$ cat config.mk
export PLATFORM = asap7
export DESIGN_NAME = clock_mode_ctrl
export DESIGN_NICKNAME = d
export VERILOG_FILES = /design/src/rtl/clock_mode_ctrl.sv
export SDC_FILE = /design/constraint.sdc
export NUM_CORES = 1
export LEC_CHECK = 0
export BUFFER_PORTS_ARGS = -buffer_cell BUFx2_ASAP7_75t_R
export CAP_MARGIN = 30
export CORE_MARGIN = 2
export CORE_UTILIZATION = 44
export CORNER = WC
export CTS_BUF_LIST = BUFx8_ASAP7_75t_R
export CTS_CLUSTER_SIZE = 24
export DETAILED_ROUTE_END_ITERATION = 12
export GPL_ROUTABILITY_DRIVEN = 0
export PLACE_DENSITY = 0.81
export REMOVE_ABC_BUFFERS = 1
export SKIP_LAST_GASP = 1
export SYNTH_ARGS = -nofsm -noshare
export SYNTH_HDL_FRONTEND = slang
export SYNTH_SLANG_ARGS = --single-unit
$ cat constraint.sdc
# times in ps, capacitances in fF
create_clock -name clk -period 580 [get_ports clk]
set_input_delay 116 -clock clk [delete_from_list [all_inputs] [get_ports clk]]
set_output_delay 116 -clock clk [all_outputs]
set_load 0.5 [all_outputs]
$ cat src/rtl/clock_mode_ctrl.sv
// clock_mode_ctrl: UI mode FSM turning button pulses into registered clock datapath commands.
// Optional inactivity timeout back to display mode is enabled by defining INACTIVITY_TIMEOUT_EN.
module clock_mode_ctrl #(
  parameter int CURSOR_FIELDS = 4,
  parameter int TIMEOUT_TICKS = 30
) (
  input  logic       clk,
  input  logic       rst_n,
  input  logic [5:0] btn_i,
  input  logic       tick_1hz_i,
  output logic [5:0] clock_op_o,
  output logic [1:0] mode_o,
  output logic [1:0] cursor_o,
  output logic       alarm_en_o
);
  typedef enum logic [1:0] {S_DISPLAY = 2'd0, S_SET_TIME = 2'd1, S_SET_ALARM = 2'd2} state_t;
  state_t state, nxt, st_n;
  logic [5:0] pick;
  logic [1:0] cur_n;
  logic al_n, tog, lft, up, acc, set, expire;
  assign set = state != S_DISPLAY;
  assign mode_o = state;
  always_comb begin
    pick = '0;
    for (int i = 0; i < 6; i++) if (btn_i[i]) pick = 6'(1) << i;
    nxt = state;
    cur_n = cursor_o;
    al_n = alarm_en_o;
    tog = 1'b0;
    lft = 1'b0;
    up = 1'b0;
    if (!set) begin
      if (pick[4]) begin nxt = S_SET_TIME; cur_n = '0; end
      if (pick[3]) begin nxt = S_SET_ALARM; cur_n = '0; end
      if (pick[2]) begin al_n = ~alarm_en_o; tog = 1'b1; end
    end else begin
      if (pick[5]) nxt = S_DISPLAY;
      if (pick[4]) begin
        nxt = (state == S_SET_TIME) ? S_DISPLAY : S_SET_TIME;
        cur_n = (state == S_SET_TIME) ? cursor_o : 2'd0;
      end
      if (pick[3]) begin
        nxt = (state == S_SET_ALARM) ? S_DISPLAY : S_SET_ALARM;
        cur_n = (state == S_SET_ALARM) ? cursor_o : 2'd0;
      end
      if (pick[1]) begin
        cur_n = (cursor_o == 2'(CURSOR_FIELDS - 1)) ? 2'd0 : cursor_o + 2'd1;
        lft = 1'b1;
      end
      up = pick[0];
    end
    acc = set ? (|pick[5:3] || |pick[1:0]) : |pick[4:2];
    st_n = expire ? S_DISPLAY : nxt;
  end
`ifdef INACTIVITY_TIMEOUT_EN
  localparam int CW = $clog2(TIMEOUT_TICKS + 1);
  logic [CW-1:0] cnt;
  // A button in the same cycle as expiry wins; the timeout only fires on an idle cycle.
  assign expire = set && !acc && cnt == CW'(TIMEOUT_TICKS);
  always_ff @(posedge clk or negedge rst_n)
    if (!rst_n) cnt <= '0;
    else if (acc || st_n == S_DISPLAY) cnt <= '0;
    else if (tick_1hz_i && cnt != CW'(TIMEOUT_TICKS)) cnt <= cnt + 1'b1;
`else
  logic unused_tick;
  assign unused_tick = tick_1hz_i;
  assign expire = 1'b0;
`endif
  always_ff @(posedge clk or negedge rst_n)
    if (!rst_n) begin
      state <= S_DISPLAY;
      cursor_o <= '0;
      alarm_en_o <= 1'b0;
      clock_op_o <= 6'b100000;
    end else begin
      state <= st_n;
      cursor_o <= cur_n;
      alarm_en_o <= al_n;
      clock_op_o <= {st_n == S_DISPLAY, st_n == S_SET_TIME, st_n == S_SET_ALARM, tog, lft, up};
    end
endmodule
==> results of run 1 <==
-- per-stage QoR --
step	setup slack [ps]	std cells	utilization, %	area, sq um	power [mW]
floorplan	227	64	-	7.87	0.0231
global placement	183	110	65.3	10.0	0.0273
finish	225	114	69.0	10.6	0.0469
global route	217	114	69.0	10.6	0.0486
CTS	224	114	69.0	10.6	0.0472
detailed placement	183	110	65.3	10.0	0.0275
-- sequential cells by signal, indices dropped and copies added (netlist names) --
signal	flops
clock_op_o	6
cursor_o	2
mode_o	2
alarm_en_o	1
-- kinds of logic after synthesis --
kind of cell,synth area share [%]
AO/OA/AOI/OAI,11.8
XOR/XNOR,2.14
buffers and inverters,11.7
flip-flops,55.5
other,0.583
AND/OR/NAND/NOR,18.3
-- cell usage after synthesis (all sizes together) --
library cell	instances
INV	18
DFFASRHQN	11
AND2	3
AND3	3
AO21	3
NOR2	3
AO221	2
OA21	2
OR3	2
OR4	2
AND4	1
BUF	1
NAND2	1
OAI21	1
TIEHI	1
XNOR2	1
-- where the power goes --
group          total (mW)  internal, mW  switching, mW
Sequential         0.0172        0.0154        0.00178
Clock              0.0197        0.0139        0.00577
Combinational     0.00996       0.00567        0.00422
Total              0.0469        0.0350         0.0118
-- path summary, 6_finish.rpt --
kind | startpoint | to | slack, ps | depth (start not counted)
worst min register to register | cursor_o[0]$_DFFE_PN0P_ | cursor_o[0]$_DFFE_PN0P_ | 115 | 2
worst max register to register | mode_o[0]$_DFF_PN0_ | cursor_o[1]$_DFFE_PN0P_ | 244 | 4
min in group clk | btn_i[1] | clock_op_o[0]$_DFF_PN0_ | 85 | 3
worst min-delay path | rst_n | mode_o[0]$_DFF_PN0_ | 60 | 1
worst max-delay path | mode_o[1]$_DFF_PN0_ | mode_o[1] | 225 | 2
max in group asynchronous | rst_n | clock_op_o[5]$_DFF_PN1_ | 475 | 1
-- routing by layer --
layer,GRT usage (%),vias up
M1,-,218
M2,5.50,275
M3,4.89,28
M4,1.29,6
M5,1.99,0
M6,0,0
M7,0,-
-- cell type report --
| cell class | instances | area (sq um) | share of cell area (%) |
|---|---|---|---|
| flip-flops and latches | 11 | 4.17 | 39.4 |
| repair buffers | 18 | 1.31 | 12.4 |
| tie cells | 11 | 0.481 | 4.55 |
| well taps | 28 | 0.816 | 7.72 |
| multi-input cells | 24 | 2.42 | 22.9 |
| clock buffers | 3 | 0.525 | 4.97 |
| clock inverters | 1 | 0.0437 | 0.414 |
| inverters | 18 | 0.802 | 7.59 |
==> flow_summary.rst, run 1 <==
.. list-table::
   :header-rows: 1

   * - Metric
     - Value
   * - Root buffer selected by CTS
     - BUFx8_ASAP7_75t_R
   * - Nets
     - 96
   * - Number of design rule violations left after detail routing
     - 0
   * - Clock insertion delay at the later pin of the skew report
     - 59 ps
   * - Mapped Avg Cell Area
     - 0.137 sq um
   * - Delay of the slowest cell on the worst path
     - 106 ps
   * - First-pass detailed-route iteration total
     - 2
   * - Critical Path Sink Type
     - output port
   * - Syn-to-layout area delta
     - 40.8%
   * - Overflow left after global routing
     - 0
   * - Starting utilization of the core area
     - 49.0%
   * - Global-route wire length before repair
     - 229 um
   * - Depth of the CTS H-tree
     - 1
   * - Area contributors post-synth
     - DFFASRHQNx1_ASAP7_75t_R, INVx1_ASAP7_75t_R, AND2x2_ASAP7_75t_R
   * - Via Count
     - 527
   * - Area share of the largest cell type after synthesis
     - 55.5%
   * - Final-report max-slew violation count
     - 0
   * - Clock Path Buffers
     - 2
   * - Overall die width
     - 8.13 um
   * - Portion of the post-synthesis area used by sequential elements
     - 55.5%
   * - Category of the critical setup timing path
     - register to output port
   * - Buf+Inv Stages, Crit Path
     - 2
   * - CP top delay family
     - flip-flops
   * - Violation count after the first detailed-routing iteration
     - 12
   * - Reported leakage power
     - 101 nW
   * - Post-detailed-placement half-perimeter wirelength
     - 114 um
   * - Hold buffer count at CTS
     - 0
   * - CP startpoint kind
     - register
   * - Clock period minus worst slack
     - 355 ps
   * - Relative slew slack
     - 77.1%
   * - Number of standard cells after synthesis
     - 55
   * - Number of synthesis warnings
     - 1
   * - Commonest cells after routing, fill and taps aside
     - INVx1_ASAP7_75t_R, BUFx2_ASAP7_75t_R, DFFASRHQNx1_ASAP7_75t_R, TIEHIx1_ASAP7_75t_R
   * - Max rail drop VDD
     - 0.00124 V
   * - I/O pin count
     - 20
   * - Data required, critical path
     - 464 ps
   * - Via count of the first global-routing pass
     - 484
   * - Number of buffers created by CTS
     - 3
   * - Placeable core region
     - 15.3 sq um
   * - Vertical die dimension
     - 8.13 um
   * - DR vias/cell
     - 4.62
   * - Period utilisation layout
     - 61.3%
   * - Ant diodes
     - 0
   * - Clock tree from TritonCTS
     - done
   * - CTS sink count
     - 11
   * - Largest net degree at the start of global routing
     - 12
   * - Power density over the cells
     - 4430 mW/mm^2
   * - M2 routed wirelength after detailed routing
     - 55 um
   * - Top routing layer used
     - M5
   * - Slowest cell on the critical path
     - DFFASRHQNx1_ASAP7_75t_R
   * - Area of the mapped netlist
     - 7.51 sq um
   * - # resized after CTS
     - 0
   * - Overall die area
     - 66.1 sq um
   * - Number of hold violations in the final report
     - 0
   * - Cell-by-cell listing of the critical path
     - INVx1, BUFx2
   * - Setup violators final
     - 0
   * - Largest area contributor in the netlist
     - DFFASRHQNx1_ASAP7_75t_R
   * - Number of max-capacitance violations reported
     - 0
   * - Data arrival at the endpoint of the critical path
     - 239 ps
   * - Clock-pin slew on the worst setup and hold paths
     - 16 ps
   * - Input/output buffers
     - 18
   * - Fraction of final layout cells with drive strength greater than 1
     - 34.9%
   * - M3 wire length
     - 61 um
   * - Worst min-delay path class
     - input pin to asynchronous set/reset pin
   * - M4 wire len
     - 15 um
   * - Post-CTS setup buffer count
     - 0
   * - Result of the run
     - complete, no violations
   * - RSZ-0062 raised after global routing
     - false
   * - Crit-path max FO
     - 4
   * - Post-detailed-routing wire length
     - 138 um
   * - Cell Rows
     - 14
   * - Total routing usage reported by global routing
     - 2.77%
   * - Avg WL per Cell
     - 1.21 um
   * - Final antenna-violating net count
     - 0
   * - Number of inserted filler cells in the final layout
     - 93
   * - Aggregate negative setup slack
     - 0 ps
   * - Hold_ws
     - 59.6 ps
   * - Count of cell types in the netlist
     - 19
   * - Worst Max-Slew Pin Slew
     - 73.4 ps
   * - Clk_skew
     - 0.948 ps
   * - Synthesized flop and latch total
     - 11
   * - FMAX
     - 2.81 GHz
No activity file was read; power rests on OpenSTA's default activity.
==> inputs of run 2 (changes only) <==
ABC_AREA = 1   (was not set)
PLACE_DENSITY = 0.79   (was 0.81)
clock period = 365 ps   (was 580 ps; I/O delays follow)
==> run 2 against run 1 <==
Effect of this change: sequential share of layout area shrank 5.6 points; critical path depth unchanged; hold slack got worse by 43 ps; global-route usage down 0.064 points; core utilization fell by 6.1 points; sequential power grew 37%; area after synthesis up 24%; worst setup slack worse by 170 ps; clock power is 60% higher; count of clock-buffer cells in the layout is the same; non-clock buffer count unchanged.
==> flow_summary.rst, run 2 <==
.. list-table::
   :header-rows: 1

   * - Metric
     - Value
   * - Gate power share
     - 23.6% (was 21.2%)
   * - I/O pin count
     - 20 (unchanged)
   * - Commonest cells after routing, fill and taps aside
     - BUFx2_ASAP7_75t_R, INVx1_ASAP7_75t_R, DFFASRHQNx1_ASAP7_75t_R, TIEHIx1_ASAP7_75t_R, NAND2x1_ASAP7_75t_R (was INVx1_ASAP7_75t_R, BUFx2_ASAP7_75t_R, DFFASRHQNx1_ASAP7_75t_R, TIEHIx1_ASAP7_75t_R)
   * - Area share of the largest cell type after synthesis
     - 44.6% (was 55.5%)
   * - Depth of the CTS H-tree
     - 1 (unchanged)
   * - R2R Setup Slk
     - 73 ps (was 244 ps)
   * - Internal cell power
     - 0.0524 mW (was 0.0350 mW)
   * - Number of hold violations in the final report
     - 0 (unchanged)
   * - Critical Path Source
     - mode_o[1]$_DFF_PN0_ (unchanged)
   * - Worst min-delay path class
     - input pin to asynchronous set/reset pin (unchanged)
   * - Root buffer selected by CTS
     - BUFx8_ASAP7_75t_R (unchanged)
   * - Largest area contributor in the netlist
     - DFFASRHQNx1_ASAP7_75t_R (unchanged)
   * - Period utilisation layout
     - 84.1%
   * - Number of standard cells after synthesis
     - 66 (was 55)
   * - Clock period minus worst slack
     - 307 ps
   * - Ant diodes
     - 0 (unchanged)
   * - Hold buffer count at CTS
     - 0 (unchanged)
   * - Post-detailed-placement half-perimeter wirelength
     - 128 um (was 114 um)
   * - Result of the run
     - complete, no violations (unchanged)
   * - Worst Reg-to-Reg Cells
     - 6 (was 4)
   * - Hold_ws
     - 16.9 ps (was 59.6 ps)
   * - Setup violators final
     - 0 (unchanged)
   * - Via Count
     - 558 (was 527)
   * - Sequential power share
     - 32.7% (was 36.7%)
   * - Register with the most flip-flops
     - clock_op_o (unchanged)
   * - FMAX
     - 3.26 GHz
   * - Vertical die dimension
     - 8.61 um (was 8.13 um)
   * - Worst Max-Slew Pin Slew
     - 73.8 ps (was 73.4 ps)
   * - Total routing usage reported by global routing
     - 2.70% (was 2.77%)
   * - Largest net degree at the start of global routing
     - 12 (unchanged)
   * - Number of synthesis warnings
     - 1 (unchanged)
   * - Portion of the post-synthesis area used by sequential elements
     - 44.6% (was 55.5%)
   * - Input/output buffers
     - 18 (unchanged)
   * - Global-route wire length before repair
     - 248 um (was 229 um)
   * - Crit path capture
     - mode_o[1] (unchanged)
   * - Relative slew slack
     - 76.9% (was 77.1%)
   * - Switching power as a share of total power
     - 26.9% (was 25.1%)
   * - Flip-flop count of the largest register after layout
     - 6 (unchanged)
   * - Data arrival at the endpoint of the critical path
     - 234 ps (was 239 ps)
   * - Cell Rows
     - 16 (was 14)
   * - Syn-to-layout area delta
     - 32.0% (was 40.8%)
   * - Switching power
     - 0.0194 mW (was 0.0118 mW)
   * - Reported leakage power
     - 125 nW (was 101 nW)
   * - Number of inserted filler cells in the final layout
     - 100 (was 93)
   * - Clk_skew
     - 1.06 ps (was 0.948 ps)
   * - Share of total power in the clock network
     - 43.7% (was 42.1%)
   * - Via count of the first global-routing pass
     - 565 (was 484)
   * - Leading cell type in the layout, fill and taps excluded
     - BUFx2_ASAP7_75t_R
   * - CTS sink count
     - 11 (unchanged)
   * - Crit Reg-Reg Endpoint
     - clock_op_o[5]$_DFF_PN1_ (was cursor_o[1]$_DFFE_PN0P_)
   * - Count of cell types in the netlist
     - 20 (was 19)
   * - Beginning of the worst register-to-register path
     - mode_o[0]$_DFF_PN0_ (unchanged)
   * - Number of max-capacitance violations reported
     - 0 (unchanged)
   * - RSZ-0062 raised after global routing
     - false (unchanged)
   * - Crit-path max FO
     - 4 (unchanged)
   * - Overall die area
     - 74.1 sq um (was 66.1 sq um)
   * - Synthesized flop and latch total
     - 11 (unchanged)
   * - Clock insertion delay at the later pin of the skew report
     - 59 ps (about the same)
   * - # resized after CTS
     - 0 (unchanged)
   * - Overall die width
     - 8.61 um (was 8.13 um)
   * - Async SR Flop Fraction
     - 100% (unchanged)
   * - Most frequent cell after synthesis
     - INVx1_ASAP7_75t_R (unchanged)
   * - Area of the mapped netlist
     - 9.35 sq um (was 7.51 sq um)
   * - Final antenna-violating net count
     - 0 (unchanged)
   * - Most used flip-flop cell after synthesis
     - DFFASRHQNx1_ASAP7_75t_R (unchanged)
   * - Max rail drop VDD
     - 0.00273 V (was 0.00124 V)
   * - Overflow left after global routing
     - 0 (unchanged)
   * - Number of design rule violations left after detail routing
     - 0 (unchanged)
   * - Critical Path Sink Type
     - output port (unchanged)
   * - DR vias/cell
     - 4.33 (was 4.62)
   * - Data required, critical path
     - 292 ps (was 464 ps)
   * - Clock Path Buffers
     - 2 (unchanged)
   * - CP startpoint kind
     - register (unchanged)
   * - Category of the critical setup timing path
     - register to output port (unchanged)
   * - Number of buffers created by CTS
     - 3 (unchanged)
   * - Aggregate negative setup slack
     - 0 ps (unchanged)
   * - Mapped Avg Cell Area
     - 0.142 sq um (was 0.137 sq um)
   * - Power density over the cells
     - 5830 mW/mm^2 (was 4430 mW/mm^2)
   * - Violation count after the first detailed-routing iteration
     - 18 (was 12)
   * - Avg WL per Cell
     - 1.12 um (was 1.21 um)
   * - Clock-pin slew on the worst setup and hold paths
     - 16 ps (about the same)
   * - Nets
     - 107 (was 96)
   * - Post-CTS setup buffer count
     - 0 (unchanged)
   * - Starting utilization of the core area
     - 47.7% (was 49.0%)
   * - Placeable core region
     - 19.6 sq um (was 15.3 sq um)
   * - Clock tree from TritonCTS
     - done (unchanged)
   * - Final-report max-slew violation count
     - 0 (unchanged)
   * - Fraction of final layout cells with drive strength greater than 1
     - 40.2% (was 34.9%)
   * - Area contributors post-synth
     - DFFASRHQNx1_ASAP7_75t_R, NAND2x1_ASAP7_75t_R, INVx1_ASAP7_75t_R (was DFFASRHQNx1_ASAP7_75t_R, INVx1_ASAP7_75t_R, AND2x2_ASAP7_75t_R)
   * - First-pass detailed-route iteration total
     - 2 (unchanged)
   * - Commonest cells in the netlist
     - INVx1_ASAP7_75t_R, DFFASRHQNx1_ASAP7_75t_R, NAND2x1_ASAP7_75t_R (was INVx1_ASAP7_75t_R, DFFASRHQNx1_ASAP7_75t_R)
   * - Post-detailed-routing wire length
     - 145 um (was 138 um)
-- run 2: cell count changes after synthesis, moves of 3 or more --
cell and change:
NAND2x1_ASAP7_75t_R +7, AND3x1_ASAP7_75t_R -3, NOR2x2_ASAP7_75t_R +3, AO21x1_ASAP7_75t_R -3, INVx1_ASAP7_75t_R -3, NOR2x1_ASAP7_75t_R +4
-- run 2: worst min-delay path by stage --
stage,startpoint,end,slack (ps)
floorplan,rst_n,clock_op_o[5]$_DFF_PN1_,30
global placement,rst_n,clock_op_o[3]$_DFF_PN0_,82
detailed placement,rst_n,clock_op_o[4]$_DFF_PN0_,83
CTS,rst_n,alarm_en_o$_DFFE_PN0P_,17
global route,rst_n,clock_op_o[0]$_DFF_PN0_,18
finish,rst_n,clock_op_o[4]$_DFF_PN0_,17
-- run 2: logic make-up after synthesis --
| kind of cell | after synthesis | share of synthesized area [%] |
|---|---|---|
| compound gates | 5 | 5.93 |
| xor+xnor | 2 | 3.43 |
| buf+inv | 21 | 13.7 |
| flops | 11 | 44.6 |
| other cells | 1 | 0.468 |
| simple gates | 26 | 31.8 |
-- run 2: final cells by class --
type | count | area [sq um] | area share [%]
Clock buffer | 3 | 0.525 | 4.26
Clock inverter | 1 | 0.0437 | 0.355
Inverter | 20 | 1.02 | 8.27
Multi-Input combinational cell | 33 | 3.85 | 31.2
Sequential cell | 11 | 4.17 | 33.8
Tap cell | 32 | 0.933 | 7.56
Tie cell | 11 | 0.481 | 3.90
Timing Repair Buffer | 18 | 1.31 | 10.6
-- run 2: metrics by stage --
| stage | instances | setup WS (ps) | power, mW | cell area (sq um) | util [%] |
|---|---|---|---|---|---|
| after floorplan | 75 | 86.4 | 0.0352 | 9.52 | - |
| after global placement | 125 | 64.2 | 0.0409 | 11.8 | 60.0 |
| after global routing | 129 | 44.8 | 0.0747 | 12.3 | 62.9 |
| final | 129 | 58.2 | 0.0719 | 12.3 | 62.9 |
| after detailed placement | 125 | 62.6 | 0.0411 | 11.8 | 60.0 |
| after CTS | 129 | 55.6 | 0.0727 | 12.3 | 62.9 |
-- run 2: power by group through the flow --
stage               clock, mW  combinational [mW]  sequential (mW)
floorplan                   0              0.0114           0.0238
global placement            0              0.0170           0.0239
detailed placement          0              0.0172           0.0239
CTS                    0.0319              0.0173           0.0235
global route           0.0329              0.0182           0.0236
finish                 0.0315              0.0170           0.0235
-- run 2: routing by layer --
metal,up-vias,global-route usage [%],routed length [um]
M4,11,1.78,18
M7,-,0,0
M1,236,-,-
M3,31,4.76,61
M2,280,4.42,49
M6,0,0,0
M5,0,2.57,15
-- run 2: worst max-delay path, cell delays in order, from the launching register on --
cell and delay (ps):
DFFASRHQNx1_ASAP7_75t_R 111, INVx1_ASAP7_75t_R 30, BUFx2_ASAP7_75t_R 33
